$ cat src/rtl/alu_mul_seq_pkg.sv
// Shared definitions for the sequential multiplier and the external ALU.
// State encodings, ALU function codes and the per-state ALU control bundle.
package alu_mul_seq_pkg;

    localparam int MUL_W = 16;
    localparam int MUL_STEPS = 16;

    typedef enum logic [1:0] {
        IDLE  = 2'd0,
        ADD   = 2'd1,
        SHIFT = 2'd2,
        DONE  = 2'd3
    } mul_state_t;

    localparam logic [4:0] ALU_F_NOP         = 5'h00;
    localparam logic [4:0] ALU_F_ADD         = 5'h09;
    localparam logic [4:0] ALU_F_SHIFT_RIGHT = 5'h14;

    typedef struct packed {
        logic [4:0] f;
        logic       notaluoe;
        logic       notshiftoe;
    } alu_ctrl_t;

    // ALU controls presented while the FSM sits in a given state.
    function automatic alu_ctrl_t alu_ctrl(input mul_state_t s);
        alu_ctrl_t c;
        c = '{f: ALU_F_NOP, notaluoe: 1'b1, notshiftoe: 1'b1};
        unique case (1'b1)
            (s == ADD): begin
                c.f        = ALU_F_ADD;
                c.notaluoe = 1'b0;
            end
            (s == SHIFT): begin
                c.f          = ALU_F_SHIFT_RIGHT;
                c.notshiftoe = 1'b0;
            end
            default: ;
        endcase
        return c;
    endfunction

endpackage

$ cat src/rtl/alu_mul_seq.sv
// Unsigned 16x16->32 shift/add multiplier driving an external ALU.
// ALU controls are registered from the next state so they line up with it.
module alu_mul_seq
    import alu_mul_seq_pkg::*;
(
    input  logic        clk,
    input  logic        reset,
    input  logic        start,
    input  logic [15:0] op_a,
    input  logic [15:0] op_b,
    output logic        busy,
    output logic        done,
    output logic [31:0] product,
    output logic [15:0] alu_a,
    output logic [15:0] alu_b,
    output logic [4:0]  alu_f,
    output logic        alu_csel,
    output logic        alu_ucin,
    output logic        alu_notALUOE,
    output logic        alu_notShiftOE,
    input  logic [15:0] alu_y,
    input  logic        alu_cout,
    input  logic        alu_zout
);

    mul_state_t state;
    mul_state_t nxt;
    alu_ctrl_t  nctl;

    logic [15:0] hi;
    logic [15:0] lo;
    logic [15:0] mcand;
    logic        c;
    logic [4:0]  count;
    logic        last;

    logic unused;
    assign unused = alu_zout;

    assign alu_a    = hi;
    assign alu_b    = mcand;
    assign alu_csel = 1'b0;
    assign alu_ucin = 1'b0;

    // The sixteenth SHIFT is the one that finishes the product.
    assign last = (count == 5'(MUL_STEPS - 1));

    // Next state: after a SHIFT the new lo[0] is the current lo[1].
    always_comb begin
        nxt = state;
        unique case (state)
            IDLE:  if (start) nxt = op_b[0] ? ADD : SHIFT;
            ADD:   nxt = SHIFT;
            SHIFT: begin
                if (last)       nxt = DONE;
                else if (lo[1]) nxt = ADD;
                else            nxt = SHIFT;
            end
            DONE:  nxt = IDLE;
        endcase
        nctl = alu_ctrl(nxt);
    end

    // Datapath registers, status flags and registered ALU controls.
    always_ff @(posedge clk) begin
        if (reset) begin
            state          <= IDLE;
            hi             <= '0;
            lo             <= '0;
            mcand          <= '0;
            c              <= 1'b0;
            count          <= '0;
            busy           <= 1'b0;
            done           <= 1'b0;
            product        <= '0;
            alu_f          <= ALU_F_NOP;
            alu_notALUOE   <= 1'b1;
            alu_notShiftOE <= 1'b1;
        end else begin
            state          <= nxt;
            alu_f          <= nctl.f;
            alu_notALUOE   <= nctl.notaluoe;
            alu_notShiftOE <= nctl.notshiftoe;
            unique case (state)
                IDLE: begin
                    done <= 1'b0;
                    if (start) begin
                        mcand <= op_a;
                        lo    <= op_b;
                        hi    <= '0;
                        c     <= 1'b0;
                        count <= '0;
                        busy  <= 1'b1;
                    end
                end
                ADD: begin
                    hi <= alu_y;
                    c  <= alu_cout;
                end
                SHIFT: begin
                    hi    <= {c, alu_y[14:0]};
                    lo    <= {alu_cout, lo[15:1]};
                    c     <= 1'b0;
                    count <= count + 5'd1;
                    if (last) begin
                        done    <= 1'b1;
                        product <= {c, alu_y[14:0], alu_cout, lo[15:1]};
                    end
                end
                DONE: begin
                    done <= 1'b0;
                    busy <= 1'b0;
                end
            endcase
        end
    end

endmodule
$ cat config.mk
export PLATFORM = asap7
export DESIGN_NAME = alu_mul_seq
export DESIGN_NICKNAME = d
export VERILOG_FILES = /design/src/rtl/alu_mul_seq_pkg.sv /design/src/rtl/alu_mul_seq.sv
export SDC_FILE = /design/constraint.sdc
export NUM_CORES = 1
export LEC_CHECK = 0
export ABC_AREA = 1
export BUFFER_PORTS_ARGS = -buffer_cell BUFx4_ASAP7_75t_R
export CAP_MARGIN = 20
export CORE_ASPECT_RATIO = 0.8
export CORE_MARGIN = 0.5
export CORE_UTILIZATION = 45
export CORNER = WC
export CTS_BUF_LIST = BUFx8_ASAP7_75t_R
export DETAILED_ROUTE_END_ITERATION = 8
export PLACE_DENSITY = 0.66
export SYNTH_ARGS = -nofsm -noshare
export SYNTH_HDL_FRONTEND = slang
export SYNTH_SLANG_ARGS = --single-unit
$ cat constraint.sdc
# times in ps, capacitances in fF
create_clock -name clk -period 480 [get_ports clk]
set_clock_uncertainty 5 [all_clocks]
set_input_delay 24 -clock clk [delete_from_list [all_inputs] [get_ports clk]]
set_output_delay 24 -clock clk [all_outputs]
set_load 2 [all_outputs]
==> run_results.csv, run 1 <==
group,metric,value,unit
run_status,status,"completed",
critical_path,crit_top_cell,"NOR2x2",
grt,grt_pass1_vias,4596,
sta,rsz0062_at_grt,"false",
grt,globalRoute.busiestLayer,"M2",
yosys,synth_area,63.9,µm²
floorplan,die_w,14.3,µm
sta,tns,0,ps
yosys,yosysSeqAreaShare,42.4,%
grt,m4_usage,3.80,%
critical_path,critPathKind,"register to register",
finish,layout_commonest_cell,"BUFx4",
pwr,clkPwrFrac,29.0,%
drt,num_vias,4593,
grt,grt_overflow_total,0,
pwr,p_int,296,µW
critical_path,cp_max_fo,9,
sta,worst_hold_slack,6.65,ps
floorplan,boundaryPins,128,
finish,insertedDiodeCount,0,
floorplan,core,139,µm²
pwr,power_leakage,1.13,µW
drt,wl_per_cell,1.62,µm
sta,slew_headroom,40.4,%
grt,grt_max_degree,50,
clock_network,cts_resized,0,
sta,setup_viol,0,
finish,final_cell_mix,"BUFx4, DFFHQNx1, INVx1",
finish,fillers,760,
yosys,yosys_warnings,1,
critical_path,r2r-start,"state[0]",
critical_path,cp.arrival,459,ps
critical_path,endpoint_kind,"register",
pwr,ir_drop,1.97,mV
pwr,swShare,27.2,%
finish,drive_above_1_share,37.7,%
finish,nNetsFinal,712,
clock_network,cts.clk_slew.worst_paths,25,ps
grt,m3_usage,17.3,%
yosys,ys_seq_elements,93,
sta,finalCritPeriodShare,86.1,%
clock_network,cts-root-buf,"BUFx8",
floorplan,die_area,167,µm²
yosys,synth_top_area_cell,"DFFHQNx1",
critical_path,crit_chain,"INVx4 -> NOR2x2 -> NOR2x2 -> INVx2 -> NAND2x1 -> AOI21x1",
placed_design,port_buffers,123,
placed_design,place_ws,71.5,ps
floorplan,initial_core_util,45.9,%
placed_design,placed_cells,680,
finish,final_cells,741,
yosys,postSynthAreaPerCell,0.127,µm²
critical_path,r2r-end,"alu_a[13]",
drt,wl_m4,97,µm
drt,drtAntennaViolNets,0,
clock_network,cts_tree,"done",
drt,drt_pass1_iterations,3,
critical_path,cp.required,526,ps
floorplan,fp.dieH,11.7,µm
grt,m2_usage,21.6,%
pwr,p_per_area,4960,mW/mm²
job,drv_cap,0,
sta,slew_violations,0,
placed_design,place.gp.congestion,0.576,
sta,timing.fmax,2.42,GHz
pwr,power_frac_comb,21.5,%
yosys,synth_cell_types,25,
sta,min_period,413,ps
yosys,synthCells,503,
critical_path,worst-r2r-cell-count,6,
hold_path,holdCritStartpoint,"alu_y[7]",
sta,tightest_slew,191,ps
hold_path,hold_class,"input port to register",
drt,m3WireLength,539,µm
drt,m2Wirelength,516,µm
yosys,yosys-top-cells-area,"DFFHQNx1, NOR2x1, OAI21x1, INVx1, OA21x2",
sta,hold_violations,0,
drt,vias_per_cell,6.20,
finish,area_growth,28.8,%
critical_path,crit_slowest_cell,"DFFHQNx1",
grt,grt_pass1_wl,2.04,mm
drt,drt_iter0_drc,68,
yosys,yosys.area.top_type_share,42.4,%
hold_path,hold-path-cell-count,4,
drt,drc,0,
pwr,seqPwrFrac,49.6,%
grt,grt_usage,9.36,%
drt,wl,1.20,mm
clock_network,worstSkewPairLatency,78,ps
critical_path,r2r_slack,67,ps
placed_design,dpl.hpwl,858,µm
floorplan,rows,39,
hold_path,min_to,"alu_a[7]",
clock_network,cts_max_path_buffers,2,
critical_path,max_stage_delay,140,ps
clock_network,post-cts-setup-buffer-count,0,
sta,worst_slack,66.7,ps
critical_path,worstSetupStartpointType,"register",
clock_network,numCtsBuffers,9,
clock_network,cts.sink_count,93,
clock_network,ctsHoldBuffers,46,
clock_network,htree_num_levels,3,
pwr,switchingPower,111,µW
## critical path, delay by kind of cell, from the launching register on
| family | cells | cell delay, ps |
|---|---|---|
| DFF | 1 | 140 |
| and+or+nand+nor | 3 | 118 |
| buffers and inverters | 2 | 100 |
| AOI/OAI and AO/OA | 1 | 19 |
## power groups by stage
| stage | Sequential (µW) | Combinational, µW | Clock [µW] |
|---|---|---|---|
| floorplan | 208 | 59.3 | 0 |
| global placement | 209 | 82.0 | 0 |
| global route | 203 | 92.2 | 127 |
| CTS | 202 | 88.1 | 120 |
| detailed placement | 209 | 82.4 | 0 |
| finish | 202 | 87.6 | 118 |
## registers in the layout, indices dropped and copies added, names as in the netlist
| signal | count |
|---|---|
| alu_notShiftOE | 1 |
| c | 1 |
| done | 1 |
| alu_f | 2 |
| busy | 1 |
| product | 32 |
| state | 2 |
| alu_b | 16 |
| alu_notALUOE | 1 |
| count | 5 |
| alu_a | 16 |
| lo | 15 |
## routing by layer
metal  share of wire, %  vias to the layer above
M1                    -                     1901
M2                   43                     2369
M3                   45                      247
M4                  8.1                       76
M5                  4.2                        0
M6                    0                        0
M7                    0                        -
## final cells by class
cell class / instances / area (µm²) / share of cell area (%)
Multi-Input combinational cell: 282 / 29.7 / 36.0
Tap cell: 78 / 2.27 / 2.76
Clock inverter: 5 / 0.335 / 0.407
Inverter: 90 / 4.04 / 4.91
Tie cell: 3 / 0.131 / 0.159
Sequential cell: 93 / 27.1 / 32.9
Clock buffer: 10 / 1.75 / 2.13
Timing Repair Buffer: 180 / 17.0 / 20.7
## worst max-delay path by stage
stage                     endpoint  startpoint  slack, ps
finish                   alu_a[13]    state[0]         67
global route              alu_a[4]    state[0]         48
CTS                       alu_a[1]    state[0]         68
detailed placement  alu_notShiftOE    state[0]         71
global placement    alu_notShiftOE    state[0]         73
floorplan              product[14]    count[0]        122
## kinds of logic after synthesis
logic type	share of synthesized area (%)
simple gates	19.0
compound gates	27.4
buf+inv	11.1
other cells	0.0684
flops	42.4
## synth_stat cells
master and number:
DFFHQNx1 93, INVx1 86, NOR2x1 54, NAND2x1 37
OA21x2 36, OAI21x1 36, AO21x1 35, AOI21x1 27
BUFx2 24, OR3x1 19, AOI221x1 14, BUFx3 10
AND2x2 6, NOR2x2 5, BUFx6f 3, INVx2 3
NAND2x2 3, NOR3x1 3, AND3x1 2, AOI22x1 2
AOI211x1 1, INVx4 1, NAND3x1 1, OA211x2 1
TIELOx1 1
## metrics by stage
stage	util (%)	instance area, µm²	power, µW
floorplan	-	64.0	267
global route	59.1	82.3	422
finish	59.1	82.3	408
detailed placement	55.2	76.9	291
CTS	59.1	82.3	411
global placement	55.2	76.9	291
(Power assumes the default switching activity.)
==> run 2, diff against run 1 <==
Settings changed: CORE_ASPECT_RATIO 0.8 to unset, REMOVE_ABC_BUFFERS set to 1.
Clock period 480 ps to 520 ps, I/O delays scaled along.
==> run 2 against run 1 <==
  * Cell area is 0.44% higher
  * Critical endpoint is now alu_a[2]
  * Combinational power decreased by 7.6%
  * Count of clock-buffer cells in the layout up 1
==> run_results.csv, run 2 (synthesis results as in run 1) <==
group,metric,value,unit
pwr,power_leakage,1.14,µW
critical_path,cp_max_fo,20,
pwr,power.total,382,µW
finish,final_cell_mix,"BUFx4, DFFHQNx1, INVx1",
drt,drtAntennaViolNets,0,
drt,vias_per_cell,6.04,
drt,wl_per_cell,1.59,µm
floorplan,die_area,167,µm²
critical_path,path_depth,7,
sta,min_period,442,ps
placed_design,placed_cells,688,
grt,grt_pass1_wl,1.96,mm
critical_path,cp.arrival,511,ps
clock_network,worstSkewPairLatency,78,ps
sta,tightest_slew,222,ps
grt,grt_pass1_vias,4428,
placed_design,dpl.hpwl,831,µm
finish,final_cells,750,
grt,grt_max_degree,47,
sta,finalCritPeriodShare,85.0,%
critical_path,max_stage_delay,86,ps
drt,num_vias,4529,
run_status,status,"completed",
critical_path,critPathKind,"register to register",
critical_path,crit_slowest_cell,"DFFHQNx1",
clock_network,cts_tree,"done",
critical_path,crit_chain,"BUFx2 -> NOR2x2 -> NOR2x2 -> INVx2 -> NAND2x1 -> AOI21x1 -> BUFx2",
finish,layout_commonest_cell,"BUFx4",
floorplan,boundaryPins,128,
clock_network,htree_num_levels,3,
sta,slew_headroom,30.5,%
grt,grt_usage,9.19,%
placed_design,port_buffers,123,
grt,m2_usage,20.6,%
clock_network,numCtsBuffers,9,
floorplan,initial_core_util,46.5,%
grt,m4_usage,3.78,%
clock_network,cts_max_path_buffers,2,
sta,rsz0062_at_grt,"false",
drt,drt_pass1_iterations,4,
floorplan,die_w,12.9,µm
drt,drc,0,
finish,insertedDiodeCount,0,
critical_path,crit_family,"buffers and inverters",
sta,timing.fmax,2.26,GHz
critical_path,cp.required,589,ps
drt,wl,1.19,mm
critical_path,crit_buf_inv,3,
critical_path,endpoint_kind,"register",
clock_network,post-cts-setup-buffer-count,0,
pwr,ir_drop,1.89,mV
critical_path,worstSetupStartpointType,"register",
clock_network,cts.clk_slew.worst_paths,26,ps
hold_path,hold_class,"input port to register",
grt,globalRoute.busiestLayer,"M2",
finish,largest_reg_flops,32,
sta,setup_viol,0,
hold_path,hold-path-cell-count,4,
finish,nNetsFinal,712,
drt,drt_iter0_drc,55,
finish,drive_above_1_share,37.8,%
grt,grt_overflow_total,0,
floorplan,rows,43,
clock_network,cts-root-buf,"BUFx8",
pwr,p_per_area,4620,mW/mm²
clock_network,cts.sink_count,93,
critical_path,worst-r2r-cell-count,7,
sta,tns,0,ps
finish,area_growth,29.4,%
sta,hold_violations,0,
grt,m3_usage,17.1,%
floorplan,core,137,µm²
sta,slew_violations,0,
job,drv_cap,0,
floorplan,fp.dieH,12.9,µm
placed_design,place.gp.congestion,0.537,
finish,top_register,"product",
[run 2: cell count changes in the layout (fill, tap and decap cells not counted)]
| cell | previous run | this run |
|---|---|---|
| BUFx2 | 50 | 51 |
| BUFx3 | 3 | 2 |
| BUFx8 | 10 | 11 |
| INVx3 | 0 | 2 |
| INVx4 | 3 | 1 |
[run 2: timing repair]
| action | in CTS | in global routing |
|---|---|---|
| endpoints found under the hold margin | 52 | 0 |
| gates resized for setup | 0 | 0 |
| hold buffers | 46 | 0 |
[run 2: worst paths after layout]
kind | slack [ps] | from | to
worst min-delay path | 5 | alu_y[10] | alu_a[10]
worst max-delay path | 78 | state[1] | alu_a[2]
worst max register to register | 78 | state[1] | alu_a[2]
worst min register to register | 86 | done | done
[run 2: cell type report]
| cell class | count | area [µm²] |
|---|---|---|
| clock buffer | 11 | 1.92 |
| tie | 3 | 0.131 |
| sequential | 93 | 27.1 |
| clock inverter | 5 | 0.306 |
| timing repair buffer | 180 | 17.0 |
| fill | 731 | 54.6 |
| tap | 86 | 2.51 |
| multi-input combinational | 282 | 29.7 |
| inverter | 90 | 4.04 |
[run 2: through the flow]
step	util, %	cell area, µm²	setup slack, ps	hold slack [ps]
after floorplan	-	60.9	-99.6	12.3
after global placement	56.2	77.1	83.2	72.3
after detailed placement	56.2	77.1	77.5	73.4
after CTS	60.2	82.7	76.8	2.45
after global routing	60.2	82.7	54.4	2.57
final	60.2	82.7	77.9	5.10
[run 2: worst min-delay path, stage by stage]
cell	delay, ps
BUFx4	34
INVx1	14
OR3x1	24
OAI21x1	11
[run 2: metal layers]
layer	vias up	wire, µm
M6	0	0
M1	1902	-
M4	75	109
M3	230	547
M2	2322	480
M5	0	53
M7	-	0
[run 2: where the power goes]
part | total (µW) | internal [µW] | leakage, µW | switching [µW]
combinational | 80.9 | 38.5 | 0.849 | 41.5
sequential | 187 | 181 | 0.247 | 5.52
clock | 114 | 58.4 | 0.0402 | 55.6
==> run 3, diff against run 2 <==
Settings changed: CORE_UTILIZATION 45 to 60, GPL_ROUTABILITY_DRIVEN set to 0, PLACE_DENSITY 0.66 to 0.85.
==> run 3 against run 2 <==
  * Wire length down 1.8%
  * Non-clock buffer count shrank 6
  * Sequential cell count stayed put
  * Clock power hardly changed
  * Fmax is 1.8% higher
  * Largest cell class unchanged
  * Highest routed layer unchanged
==> run_results.csv, run 3 (synthesis results as in run 1) <==
group,metric,value,unit
finish,multiInputGateArea,29.7,µm²
hold_path,hold_class,"input port to register",
grt,grt_overflow_total,0,
pwr,swShare,27.7,%
drt,vias_per_cell,6.25,
floorplan,rows,38,
sta,worst_hold_slack,0.459,ps
pwr,seqPwrFrac,49.2,%
job,drv_cap,0,
drt,drt_pass1_iterations,2,
finish,area_growth,28.0,%
run_status,status,"completed",
placed_design,port_buffers,123,
clock_network,htree_num_levels,3,
finish,final_cells,734,
grt,grt_max_degree,32,
floorplan,initial_core_util,60.7,%
floorplan,die_area,128,µm²
clock_network,worstSkewPairLatency,77,ps
sta,min_period,434,ps
sta,hold_violations,0,
pwr,clkPwrFrac,29.7,%
critical_path,r2r_slack,86,ps
finish,drive_above_1_share,37.4,%
drt,drc,0,
pwr,ir_drop,2.56,mV
clock_network,post-cts-setup-buffer-count,0,
critical_path,cp.required,573,ps
drt,drtAntennaViolNets,0,
grt,grt_usage,11.7,%
finish,top_register,"product",
critical_path,crit_buf_inv,1,
critical_path,cp.arrival,487,ps
critical_path,crit_family,"simple AND/OR/NAND/NOR gates",
pwr,switchingPower,105,µW
placed_design,dpl.hpwl,815,µm
finish,fillers,523,
clock_network,cts-root-buf,"BUFx8",
sta,setup_viol,0,
finish,final_cell_mix,"BUFx4, DFFHQNx1, INVx1",
placed_design,post_dp_cell_area,76.7,µm²
sta,slew_headroom,30.4,%
placed_design,place_ws,88.2,ps
critical_path,cp_max_fo,19,
hold_path,hold-path-cell-count,3,
drt,wl_per_cell,1.59,µm
critical_path,path_depth,5,
floorplan,boundaryPins,128,
critical_path,crit_slowest_cell,"DFFHQNx1",
drt,num_vias,4588,
grt,grt_pass1_vias,4489,
sta,tightest_slew,223,ps
floorplan,core,105,µm²
pwr,p_int,273,µW
floorplan,fp.dieH,11.3,µm
finish,nNetsFinal,706,
placed_design,placed_cells,679,
pwr,power_leakage,1.12,µW
sta,rsz0062_at_grt,"false",
clock_network,cts.sink_count,93,
clock_network,cts_tree,"done",
critical_path,critPathKind,"register to register",
clock_network,cts.clk_slew.worst_paths,26,ps
sta,worst_slack,85.9,ps
finish,register_area,27.1,µm²
drt,drt_iter0_drc,83,
critical_path,max_stage_delay,134,ps
sta,finalCritPeriodShare,83.5,%
sta,slew_violations,0,
pwr,power_frac_comb,21.1,%
finish,stdcell_area,81.8,µm²
critical_path,crit_chain,"NAND3x1 -> NOR2x2 -> BUFx3 -> AO21x1 -> NOR2x1",
critical_path,worstSetupStartpointType,"register",
clock_network,cts_resized,0,
drt,wl,1.17,mm
finish,layout_commonest_cell,"BUFx4",
critical_path,worst-r2r-cell-count,5,
critical_path,endpoint_kind,"register",
clock_network,ctsHoldBuffers,38,
pwr,p_per_area,4640,mW/mm²
clock_network,cts_max_path_buffers,2,
sta,timing.fmax,2.30,GHz
floorplan,die_w,11.3,µm
grt,grt_pass1_wl,1.93,mm
finish,largest_reg_flops,32,
finish,insertedDiodeCount,0,
clock_network,numCtsBuffers,9,
[run 3: metal layers]
layer | track usage (%) | up-vias | routed length, µm | share of wire, %
M7 | 0 | - | 0 | 0
M6 | 0 | 0 | 0 | 0
M5 | 4.22 | 0 | 46 | 3.9
M4 | 4.34 | 83 | 122 | 10
M3 | 24.1 | 261 | 578 | 49
M2 | 24.8 | 2354 | 422 | 36
M1 | - | 1890 | - | -
[run 3: worst paths after layout]
kind,start,to
hold reg to reg,done,done
setup reg to reg,state[0],product[23]
setup / recovery,state[0],product[23]
hold / removal,op_b[1],lo[1]
[run 3: cell type report]
type / instances / area share [%]
Tap cell: 76 / 2.71
Tie cell: 3 / 0.160
Timing Repair Buffer: 174 / 20.1
Clock buffer: 10 / 2.14
Clock inverter: 6 / 0.553
Inverter: 90 / 4.94
Multi-Input combinational cell: 282 / 36.3
Sequential cell: 93 / 33.2
[run 3: through the flow]
stage | setup TNS, ps | power (µW) | util (%)
floorplan | -1050 | 240 | -
global placement | 0 | 267 | 72.9
detailed placement | 0 | 268 | 72.9
CTS | 0 | 380 | 77.6
global route | 0 | 389 | 77.7
finish | 0 | 380 | 77.7
[run 3: power by group through the flow]
stage	combinational (µW)	sequential [µW]	clock (µW)
5_1_grt	84.0	187	118
2_1_floorplan	47.5	193	0
6_report	80.1	187	113
4_1_cts	80.2	187	113
3_5_place_dp	75.8	192	0
3_3_place_gp	75.0	192	0
[run 3: worst min-delay path, stage by stage]
cell      delay [ps]
BUFx4             35
OAI21x1           19
AOI221x1          22
